`config.mk`:
```
export PLATFORM = ihp-sg13g2
export DESIGN_NAME = mul_div_sequencer
export DESIGN_NICKNAME = d
export VERILOG_FILES = /design/src/rtl/mul_div_sequencer.sv
export SDC_FILE = /design/constraint.sdc
export NUM_CORES = 1
export LEC_CHECK = 0
export BUFFER_PORTS_ARGS = -buffer_cell sg13g2_buf_2
export CAP_MARGIN = 0
export CELL_PAD_IN_SITES_DETAIL_PLACEMENT = 0
export CELL_PAD_IN_SITES_GLOBAL_PLACEMENT = 1
export CORE_ASPECT_RATIO = 1.5
export CORE_MARGIN = 35
export CORE_UTILIZATION = 43
export CTS_CLUSTER_DIAMETER = 120
export DETAILED_ROUTE_END_ITERATION = 6
export PLACE_DENSITY = 0.78
export SYNTH_ARGS = -nofsm -noshare
export SYNTH_HDL_FRONTEND = slang
export SYNTH_SLANG_ARGS = --single-unit
```
`constraint.sdc`:
```
create_clock -name clk -period 3.9 [get_ports clk]
set_input_delay 0.78 -clock clk [delete_from_list [all_inputs] [get_ports clk]]
set_output_delay 0.78 -clock clk [all_outputs]
set_load 0.02 [all_outputs]
```
`src/rtl/mul_div_sequencer.sv`:
```
// Iterative HI/LO multiply/divide unit: shift-add multiply, restoring divide, MTHI/MTLO writes.
// Latency: mult/div result in HI/LO 33 cycles after acceptance; MTHI/MTLO on the accepting edge.
// Backpressure: busy blocks every start; stall = busy & hi_lo_read holds MFHI/MFLO in execute.
module mul_div_sequencer #(
  parameter int WIDTH = 32
) (
  input  logic             clk,
  input  logic             reset,
  input  logic             start,
  input  logic [5:0]       funct,
  input  logic [WIDTH-1:0] operand_a,
  input  logic [WIDTH-1:0] operand_b,
  input  logic             hi_lo_read,
  output logic [WIDTH-1:0] hi,
  output logic [WIDTH-1:0] lo,
  output logic             busy,
  output logic             done,
  output logic             stall
);

  localparam logic [5:0] F_MTHI  = 6'b010001;
  localparam logic [5:0] F_MTLO  = 6'b010011;
  localparam logic [5:0] F_MULT  = 6'b011000;
  localparam logic [5:0] F_MULTU = 6'b011001;
  localparam logic [5:0] F_DIV   = 6'b011010;
  localparam logic [5:0] F_DIVU  = 6'b011011;

  localparam int CW = $clog2(WIDTH) + 1;
  localparam logic [CW-1:0] LAST_ITER = CW'(WIDTH - 1);

  typedef enum logic [1:0] {IDLE, MUL, DIV, FIXUP} state_t;

  state_t state, next_state;

  // acc holds {upper partial product, multiplier} for MUL and {rem, quot} for DIV
  logic [2*WIDTH-1:0] acc;
  logic [WIDTH-1:0]   mcand;   // multiplicand or divisor magnitude
  logic [CW-1:0]      count;
  logic               op_div;
  logic               neg_q;   // negate product (mult) or quotient (div)
  logic               neg_r;   // negate remainder

  // Instruction decode, only meaningful while idle
  logic is_mult, is_div, is_signed, accept, div_zero;
  logic a_neg, b_neg;
  logic [WIDTH-1:0] a_abs, b_abs, a_load;

  // Decode and operand magnitude conditioning
  always_comb begin
    is_mult   = (funct == F_MULT) || (funct == F_MULTU);
    is_div    = (funct == F_DIV)  || (funct == F_DIVU);
    is_signed = (funct == F_MULT) || (funct == F_DIV);
    accept    = (state == IDLE) && start && (is_mult || is_div);
    div_zero  = is_div && (operand_b == '0);
    a_neg     = is_signed && operand_a[WIDTH-1];
    b_neg     = is_signed && operand_b[WIDTH-1];
    a_abs     = a_neg ? -operand_a : operand_a;
    b_abs     = b_neg ? -operand_b : operand_b;
    // With a zero divisor the raw dividend falls out as the remainder and the
    // quotient saturates to all ones, so no separate copy of operand_a is kept.
    a_load    = div_zero ? operand_a : a_abs;
  end

  // One multiply step, one restoring-divide step and the final sign fixup
  logic [WIDTH:0]     mul_sum;
  logic [2*WIDTH-1:0] mul_next;
  logic [WIDTH:0]     shifted_rem;
  logic               div_ge;
  logic [WIDTH-1:0]   div_diff;
  logic [2*WIDTH-1:0] div_next;
  logic [2*WIDTH-1:0] prod_fix;
  logic [WIDTH-1:0]   quot_fix, rem_fix;

  // Datapath arithmetic for the current iteration
  always_comb begin
    mul_sum     = {1'b0, acc[2*WIDTH-1:WIDTH]} + (acc[0] ? {1'b0, mcand} : '0);
    mul_next    = {mul_sum, acc[WIDTH-1:1]};
    shifted_rem = {acc[2*WIDTH-1:WIDTH], acc[WIDTH-1]};
    div_ge      = shifted_rem >= {1'b0, mcand};
    // Difference is below the divisor whenever it is kept, so WIDTH bits suffice
    div_diff    = shifted_rem[WIDTH-1:0] - mcand;
    div_next    = div_ge ? {div_diff, acc[WIDTH-2:0], 1'b1}
                         : {shifted_rem[WIDTH-1:0], acc[WIDTH-2:0], 1'b0};
    prod_fix    = neg_q ? -acc : acc;
    quot_fix    = neg_q ? -acc[WIDTH-1:0] : acc[WIDTH-1:0];
    rem_fix     = neg_r ? -acc[2*WIDTH-1:WIDTH] : acc[2*WIDTH-1:WIDTH];
  end

  // State register
  always_ff @(posedge clk or posedge reset) begin
    if (reset) state <= IDLE;
    else       state <= next_state;
  end

  // Next-state logic
  always_comb begin
    next_state = state;
    case (state)
      IDLE:    if (accept) next_state = is_div ? DIV : MUL;
      MUL:     if (count == LAST_ITER) next_state = FIXUP;
      DIV:     if (count == LAST_ITER) next_state = FIXUP;
      FIXUP:   next_state = IDLE;
      default: next_state = IDLE;
    endcase
  end

  // FSM outputs; stall has no register so MFHI/MFLO resumes in the done cycle
  always_comb begin
    busy  = (state != IDLE);
    stall = busy && hi_lo_read;
  end

  // Operand latch, iteration, HI/LO write-back and done pulse
  always_ff @(posedge clk or posedge reset) begin
    if (reset) begin
      acc    <= '0;
      mcand  <= '0;
      count  <= '0;
      op_div <= 1'b0;
      neg_q  <= 1'b0;
      neg_r  <= 1'b0;
      hi     <= '0;
      lo     <= '0;
      done   <= 1'b0;
    end else begin
      done <= 1'b0;
      case (state)
        IDLE: begin
          if (accept) begin
            count  <= '0;
            op_div <= is_div;
            acc    <= {{WIDTH{1'b0}}, is_div ? a_load : b_abs};
            mcand  <= is_div ? b_abs : a_abs;
            neg_q  <= (a_neg ^ b_neg) && !div_zero;
            neg_r  <= is_div && a_neg && !div_zero;
          end else if (start && funct == F_MTHI) begin
            hi <= operand_a;
          end else if (start && funct == F_MTLO) begin
            lo <= operand_a;
          end
        end
        MUL: begin
          acc   <= mul_next;
          count <= count + CW'(1);
        end
        DIV: begin
          acc   <= div_next;
          count <= count + CW'(1);
        end
        FIXUP: begin
          if (op_div) begin
            hi <= rem_fix;
            lo <= quot_fix;
          end else begin
            hi <= prod_fix[2*WIDTH-1:WIDTH];
            lo <= prod_fix[WIDTH-1:0];
          end
          done <= 1'b1;
        end
        default: ;
      endcase
    end
  end

endmodule

```
Word level (Yosys, flattened, before mapping)
Cells that the tools add are included.
Widths: inputs -> output; s select.
{ "word_totals": {"latch_bits": 0, "n_memories": 0, "word_cells": 93, "reg_bits": 172, "mem_bits_ro": 0, "out_inout_bits": 67, "inputBits": 74, "ramBits": 0} }
{ "op_classes": {"bitwise": 1, "mux": 28, "div": 0, "n_lt_le_gt_ge": 1, "n_mul": 0, "reduce_logical": 29, "eq_ne": 16, "n_addsub": 8, "n_shift": 0} }
{ "op_table": {"columns": ["cell", "count"], "rows": [
  ["$mux 32", 15],
  ["$mux 64", 3],
  ["$pmux 64 s3", 1],
  ["$neg 32->32", 4],
  ["$pmux 32 s2", 2],
  ["$neg 64->64", 1],
  ["$eq 6x5->1 const B", 7],
  ["$add 32x32->33", 1],
  ["$ge 33x32->1", 1],
  ["$logic_not 32->1", 1],
  ["$sub 32x32->32", 1],
  ["$pmux 6 s2", 1],
  ["$logic_and 1x1->1", 11],
  ["$reduce_and 2->1", 4],
  ["$add 6x1->6 const B", 1],
  ["$mux 2", 3],
  ["$mux 6", 1],
  ["$ne 2x1->1 const B", 3],
  ["$ne 2x2->1 const B", 3],
  ["$pmux 2 s3", 1],
  ["$reduce_bool 2->1", 3],
  ["$eq 2x2->1 const B", 2],
  ["$logic_or 1x1->1", 4],
  ["$reduce_and 4->1", 1],
  ["other kinds (8)", 8]
]} }

Logic depth before layout (Yosys ltp)
Gate-level depths: netlist of run 1.
{ "depth": {"word_depth": 8, "ltp_mapped": 19, "depth_no_buf": 13} }

Least setup slack after synthesis of run 1
Ideal clock, no wire load.
{ "synth_path": {"path_kind": "input -> register", "start": "in operand_b[1]", "end": "reg acc[4]", "t_arrival_ns": 2.718, "setup_ns": 0.121, "path_slack_ns": 1.061, "stages": 18, "path_cell_list": "buf_2 > nor4_1 > and4_1 > nand2b_1 > or4_1 > buf_2 > nor4_1 > buf_2 > nand3_1 > buf_2 > or4_1 > buf_1 > nand2_2 > buf_2 > nor2_1 > xnor2_1 > nor2_1 > or3_1"} }
{ "synth_via": {"elab_chain_cells": 6, "elab_cells_between_ends": 8} }
{ "synth_lines": {"columns": ["element", "line_no", "text"], "rows": [
  ["from (decl)", "12", "input logic [WIDTH-1:0] operand_b,"],
  ["branches (longest 3 deep; another with $neg 32->32)", null, null],
  ["$mux 32 *", "132", "acc <= {{WIDTH{1'b0}}, is_div ? a_load : b_abs};"],
  ["$mux 64 *", "129", "if (accept) begin"],
  ["$pmux 64 s3 *", "127", "case (state)"],
  ["to (signal assigned)", "132", null],
  ["to (signal assigned)", "143", "acc <= mul_next;"],
  ["to (signal assigned)", "147", "acc <= div_next;"],
  ["to (decl)", "36", "logic [2*WIDTH-1:0] acc;"]
]} }
Every way passes the cells marked *. The select of a mux whose other input is x is not followed.
A chain may end at the register's enable or synchronous reset.

Worst setup path in the final report of run 1
{ "layout_path": {"start": "in operand_b[0]", "end": "reg acc[26]"} }
The elaborated chain is that of the path after synthesis.

==> results of run 1 <==
## stage by stage
stage	hold slack, ns	utilization, %	setup slack [ns]
after detailed placement	0.2958	44.09	0.4846
after CTS	0.3030	47.51	0.8325
after floorplan	0.2672	-	1.061
after global routing	0.3169	47.51	0.5312
final	0.3012	47.51	0.7951
after global placement	0.2787	44.09	0.6294
## kinds of logic after synthesis
logic type / Yosys count / synth area share [%]
multiplexers: 27 / 1.669
buffers and inverters: 399 / 11.42
AO/OA/AOI/OAI: 629 / 22.17
flip-flops: 172 / 28.70
AND/OR/NAND/NOR: 814 / 23.64
XOR/XNOR: 251 / 12.41
## area by class of cell
cell class	instances	area (sq um)	area share (%)
clock inverter	12	65.32	0.2056
inverter	82	453.6	1.428
timing repair buffer	376	3014	9.487
sequential	172	8426	26.53
multi-input combinational	1721	17590	55.36
clock buffer	49	2223	6.997
## critical path, delay by kind of cell
kind | cells | cell delay, ns
and+or+nand+nor | 9 | 1.86
xor gates and xnor gates | 1 | 0.11
buffers and inverters | 2 | 0.32
AOI/OAI and AO/OA | 2 | 0.21
## worst max-delay path by stage
| stage | start | endpoint | depth (start not counted) |
|---|---|---|---|
| floorplan | operand_b[1] | acc[4]$_DFFE_PP0P_ | 18 |
| global placement | operand_b[0] | acc[26]$_DFFE_PP0P_ | 14 |
| detailed placement | operand_b[0] | acc[26]$_DFFE_PP0P_ | 14 |
| global route | acc[0]$_DFFE_PP0P_ | acc[60]$_DFFE_PP0P_ | 18 |
| finish | operand_b[0] | acc[26]$_DFFE_PP0P_ | 14 |
| CTS | acc[0]$_DFFE_PP0P_ | acc[60]$_DFFE_PP0P_ | 18 |
## metal layers
layer	global-route usage [%]	up-vias	part of all wire [%]
Metal1	-	8146	-
Metal2	22.46	7959	48
Metal3	14.63	784	44
Metal4	0.6407	14	7.2
Metal5	0	-	0.16
## flip-flops by register name, summed over array words and instances, names as in the netlist
register / flops
acc: 64
neg_q: 1
hi: 32
mcand: 32
neg_r: 1
op_div: 1
count: 6
state: 2
lo: 32
done: 1
## power breakdown
part           internal (mW)  switching, mW
combinational           2.16           3.42
sequential              3.51          0.595
clock                   1.83          0.731
total                   7.50           4.75
## placed cells by master, fill, tap and decap left out, drive strengths merged
cell type	netlist	final
mux2	27	27
nand3b	9	9
inv	82	94
or4	12	12
nand3	62	62
nand2b	51	51
nor4	21	21
o21ai	242	242
and4	7	7
nor2	183	183
and2	35	35
a221oi	98	98
xor2	86	86
a21oi	175	175
nand4	13	13
dfrbpq	172	172
nand2	259	259
nor3	59	59
nor2b	69	69
or3	14	14
and3	3	3
or2	17	17
a22oi	87	87
xnor2	165	165
a21o	27	27
buf	316	425
==> summary.txt, run 1 <==
area share of the largest cell type after synthesis: 28.70%
drt via density: 7.008
Detailed Route WL: 80.31 mm
largest net degree at the start of global routing: 17
r2r endpoint: acc[60]$_DFFE_PP0P_
RR Startpoint: acc[0]$_DFFE_PP0P_
Yosys cell types: 40
Placed Cells incl. Taps: 2351
final-report hold violation count: 0
reg2reg path depth: 18
Starting DRT DRC Count: 1210
I/O pins: 141
Die W: 283.4 microns
hold buffers post-CTS: 0
Metal2 WL: 38.84 mm
FILL cells: 4133
Starting Density: 43.92%
drt wl/cell: 33.30 microns
num tapcells: 0
Worst-Skew Late Latency: 0.30 ns
total clock sinks: 172
initial antenna violation count: 0
Fmax achieved: 322.1 MHz
DR WL Metal3: 35.58 mm
FF-to-FF setup slack: 0.85 ns
register area share after synthesis: 28.70%
final HPWL from detailed placement: 65.53 mm
count leader, synth: nand2_1
max_slew headroom: 75.01%
grt ovf: 0
nets: 2476
Metal4 wire len: 5.763 mm
gpl congestion: 0.5516
Setup TNS: 0 ns
Max-Cap Viols: 0
Post-DRT Antenna Nets: 0
register bit total from synthesis: 172
post-layout instance area: 31770 sq um
Syn Area/Cell: 12.81 sq um
CTS root buf: buf_16
Cell Area, Synth: 29360 sq um
Worst-path clk slew: 0.02 ns
critical path type: input port to flop
DR vias: 16903
critical path fanouts, max: 8
RSZ-0062 raised after global routing: false
drt drc: 0
Post-CTS Setup Inserts: 0
Synth top cells by count: 257 x nand2_1, 242 x o21ai_1, 227 x buf_1, 179 x nor2_1
P_leak: 2349 nW
Total GRT Usage: 9.237%
Overall Power: 12.25 mW
Worst path max stage delay: 0.28 ns
CP Capture Type: flop
period utilization: 79.61%
CP max stage cell: nor4_1
Hold Path Class: flop to flop
Worst Hold End: neg_r$_DFFE_PP0P_
synth top area cells: dfrbpq_1 29%, xnor2_1 8.2%, o21ai_1 7.5%
Post-Layout Cell Count: 2412
largest area contributor in the netlist: dfrbpq_1
worst hold start: neg_r$_DFFE_PP0P_
status: finished with violations
Die Footprint: 110500 sq um
Core ar.: 66860 sq um
Slew @ Worst Pin: 0.6267 ns
hold depth: 2
fin crit period: 3.105 ns
CTS resizes: 0
Critical Path RT: 4.06 ns
Area growth syn-to-layout: 8.181%
vias in the first global route: 16100
violated checks: max-fanout violations
Num CTS Buffers: 49
Synth Instances: 2292
FP Rows: 83
CP Cell Sequence: buf_2 > nor4_1 > and4_1 > nand2b_1 > or4_1 > nor4_1 > nand3_1 > nor4_1 > buf_1 > nor2_1 > nand2_1 > xnor2_1 > a221oi_1 > o21ai_1
number of buffers added on ports: 140
total power density per cell area: 385.6 nW/um^2
htree depth: 5
fraction of layout cells with a size suffix above 1: 9.080%
Max VDD drop: 7.990 mV
synth warn: 1
post-synth net total: 2366
CTS tree: done
first-pass GRT wire length: 118.6 mm
max-slew violations: 0
n_diodes: 0
Most common cell on crit path: nor4_1
Area after DPL: 29480 sq um
Critical Path AT: 3.27 ns
Initial DRT Pass Iterations: 5
Max clock buf depth: 3
max-fanout violation count: 1
die height: 390.1 microns
critical path startpoint category: input port
most common flop cell mapped by yosys: dfrbpq_1
skew final: 0.01082 ns
# setup viols final: 0
(Power assumes the default switching activity.)
==> run 2: changes to the inputs <==
Clock period 3.9 ns to 2.8 ns, I/O delays scaled along.
==> summary.txt, run 2 (synthesized netlist as in run 1, its figures left out) <==
Area growth syn-to-layout: 11.27%
FF-to-FF setup slack: 0.17 ns
period utilization: 94.06%
Total GRT Usage: 9.623%
gpl congestion: 0.5527
hold buffers post-CTS: 0
r2r endpoint: hi[1]$_DFFE_PP0P_
grt ovf: 0
P_leak: 2305 nW
Core ar.: 66860 sq um
Worst Hold End: count[4]$_DFFE_PP0P_
final HPWL from detailed placement: 67.98 mm
Area after DPL: 30360 sq um
Hold Path Class: flop to flop
drt via density: 6.936
skew final: 0.01863 ns
drt wl/cell: 33.11 microns
Critical Path RT: 2.96 ns
Fmax achieved: 379.7 MHz
first-pass GRT wire length: 123.3 mm
FF/Latch Area: 8426 sq um
max FFs per register: 64
max_slew headroom: 77.91%
total clock sinks: 172
most frequent cells in the layout: 289 x buf_1, 257 x nand2_1, 242 x o21ai_1
Worst-path clk slew: 0.02 ns
largest net degree at the start of global routing: 17
critical path startpoint category: flop
fraction of layout cells with a size suffix above 1: 10.35%
Max clock buf depth: 3
critical path fanouts, max: 8
htree depth: 5
Initial DRT Pass Iterations: 5
max-slew violations: 0
critical path type: flop to flop
most common cell after layout, fill and taps aside: buf_1
nets: 2576
total power density per cell area: 533.5 nW/um^2
Post-DRT Antenna Nets: 0
multi-input logic area: 17590 sq um
Starting DRT DRC Count: 1393
worst hold start: count[4]$_DFFE_PP0P_
status: finished with violations
# setup viols final: 0
RR Startpoint: acc[0]$_DFFE_PP0P_
Overall Power: 17.43 mW
hold depth: 2
DP Worst Slack: -0.04686 ns
n_diodes: 0
Slew @ Worst Pin: 0.5540 ns
initial antenna violation count: 0
Starting Density: 43.92%
FP Rows: 83
num tapcells: 0
Max-Cap Viols: 0
Core Util, Final: 48.87%
number of buffers added on ports: 140
Die W: 283.4 microns
Worst-Skew Late Latency: 0.31 ns
Critical Path AT: 2.80 ns
vias in the first global route: 16463
fin worst setup slack: 0.1663 ns
Max VDD drop: 22.04 mV
RSZ-0062 raised after global routing: true
violated checks: max-fanout violations
final-report hold violation count: 0
fin crit period: 2.634 ns
reg2reg path depth: 15
I/O pins: 141
CP Capture Type: flop
Num CTS Buffers: 49
CTS root buf: buf_16
FILL cells: 4080
max-fanout violation count: 1
DR vias: 17423
CTS tree: done
Detailed Route WL: 83.16 mm
die height: 390.1 microns
Top reg by flops: acc
post-layout instance area: 32670 sq um
drt drc: 0
Die Footprint: 110500 sq um
-- run 2: cell count changes in the layout (fill, tap and decap cells not counted), sizes merged --
cell,before,now
buf,425,525
-- run 2: how the worst max path moves through the flow --
stage	slack [ns]	from	end	cells past startpoint
finish	0.17	acc[0]$_DFFE_PP0P_	hi[1]$_DFFE_PP0P_	15
global route	-0.003	acc[31]$_DFFE_PP0P_	acc[33]$_DFFE_PP0P_	17
CTS	0.12	acc[31]$_DFFE_PP0P_	acc[58]$_DFFE_PP0P_	16
detailed placement	-0.05	operand_b[0]	acc[15]$_DFFE_PP0P_	15
global placement	0.09	operand_b[0]	acc[7]$_DFFE_PP0P_	15
floorplan	0.18	operand_b[1]	acc[4]$_DFFE_PP0P_	18
-- run 2: layout make-up --
cell class                 instances  area share (%)
timing repair buffer             476           12.00
clock inverter                    12          0.1999
sequential                       172           25.79
inverter                          82           1.388
multi-input combinational       1721           53.82
clock buffer                      49           6.803
-- run 2: timing repair --
item                                    4_1_cts  5_1_grt
endpoints found under the hold margin         0        0
resized for setup                             0        1
setup buffers                                 0        3
endpoints found under the setup margin        0       20
-- run 2: layer usage --
layer   vias up  wire length, microns  GRT usage, %
Metal1     8351                     -             -
Metal2     8232                 40660         24.05
Metal3      830                 36510         14.94
Metal4       10                  5937        0.3943
Metal5        -                    61             0
-- run 2: critical path: stages, from the launching register on --
cell and delay (ns):
dfrbpq_1 0.18, or4_1 0.26, or4_1 0.24, or4_1 0.26
nor3_2 0.11, nand2b_2 0.14, nor3_2 0.13, nand4_1 0.13
buf_2 0.15, o21ai_1 0.14, buf_1 0.15, buf_4 0.15
buf_2 0.13, a21oi_1 0.09, xnor2_1 0.12, o21ai_1 0.10
-- run 2: power by group --
part,switching (mW),internal [mW]
Sequential,0.793,4.89
Clock,1.03,2.55
Combinational,4.97,3.19
Total,6.80,10.6
-- run 2: per-stage QoR --
stage | TNS (ns) | cells | hold WS, ns
6_report | 0 | 2512 | 0.3109
5_1_grt | -0.003481 | 2512 | 0.3188
4_1_cts | 0 | 2509 | 0.3052
3_5_place_dp | -0.1439 | 2448 | 0.2997
3_3_place_gp | 0 | 2448 | 0.2807
2_1_floorplan | 0 | 2292 | 0.2672
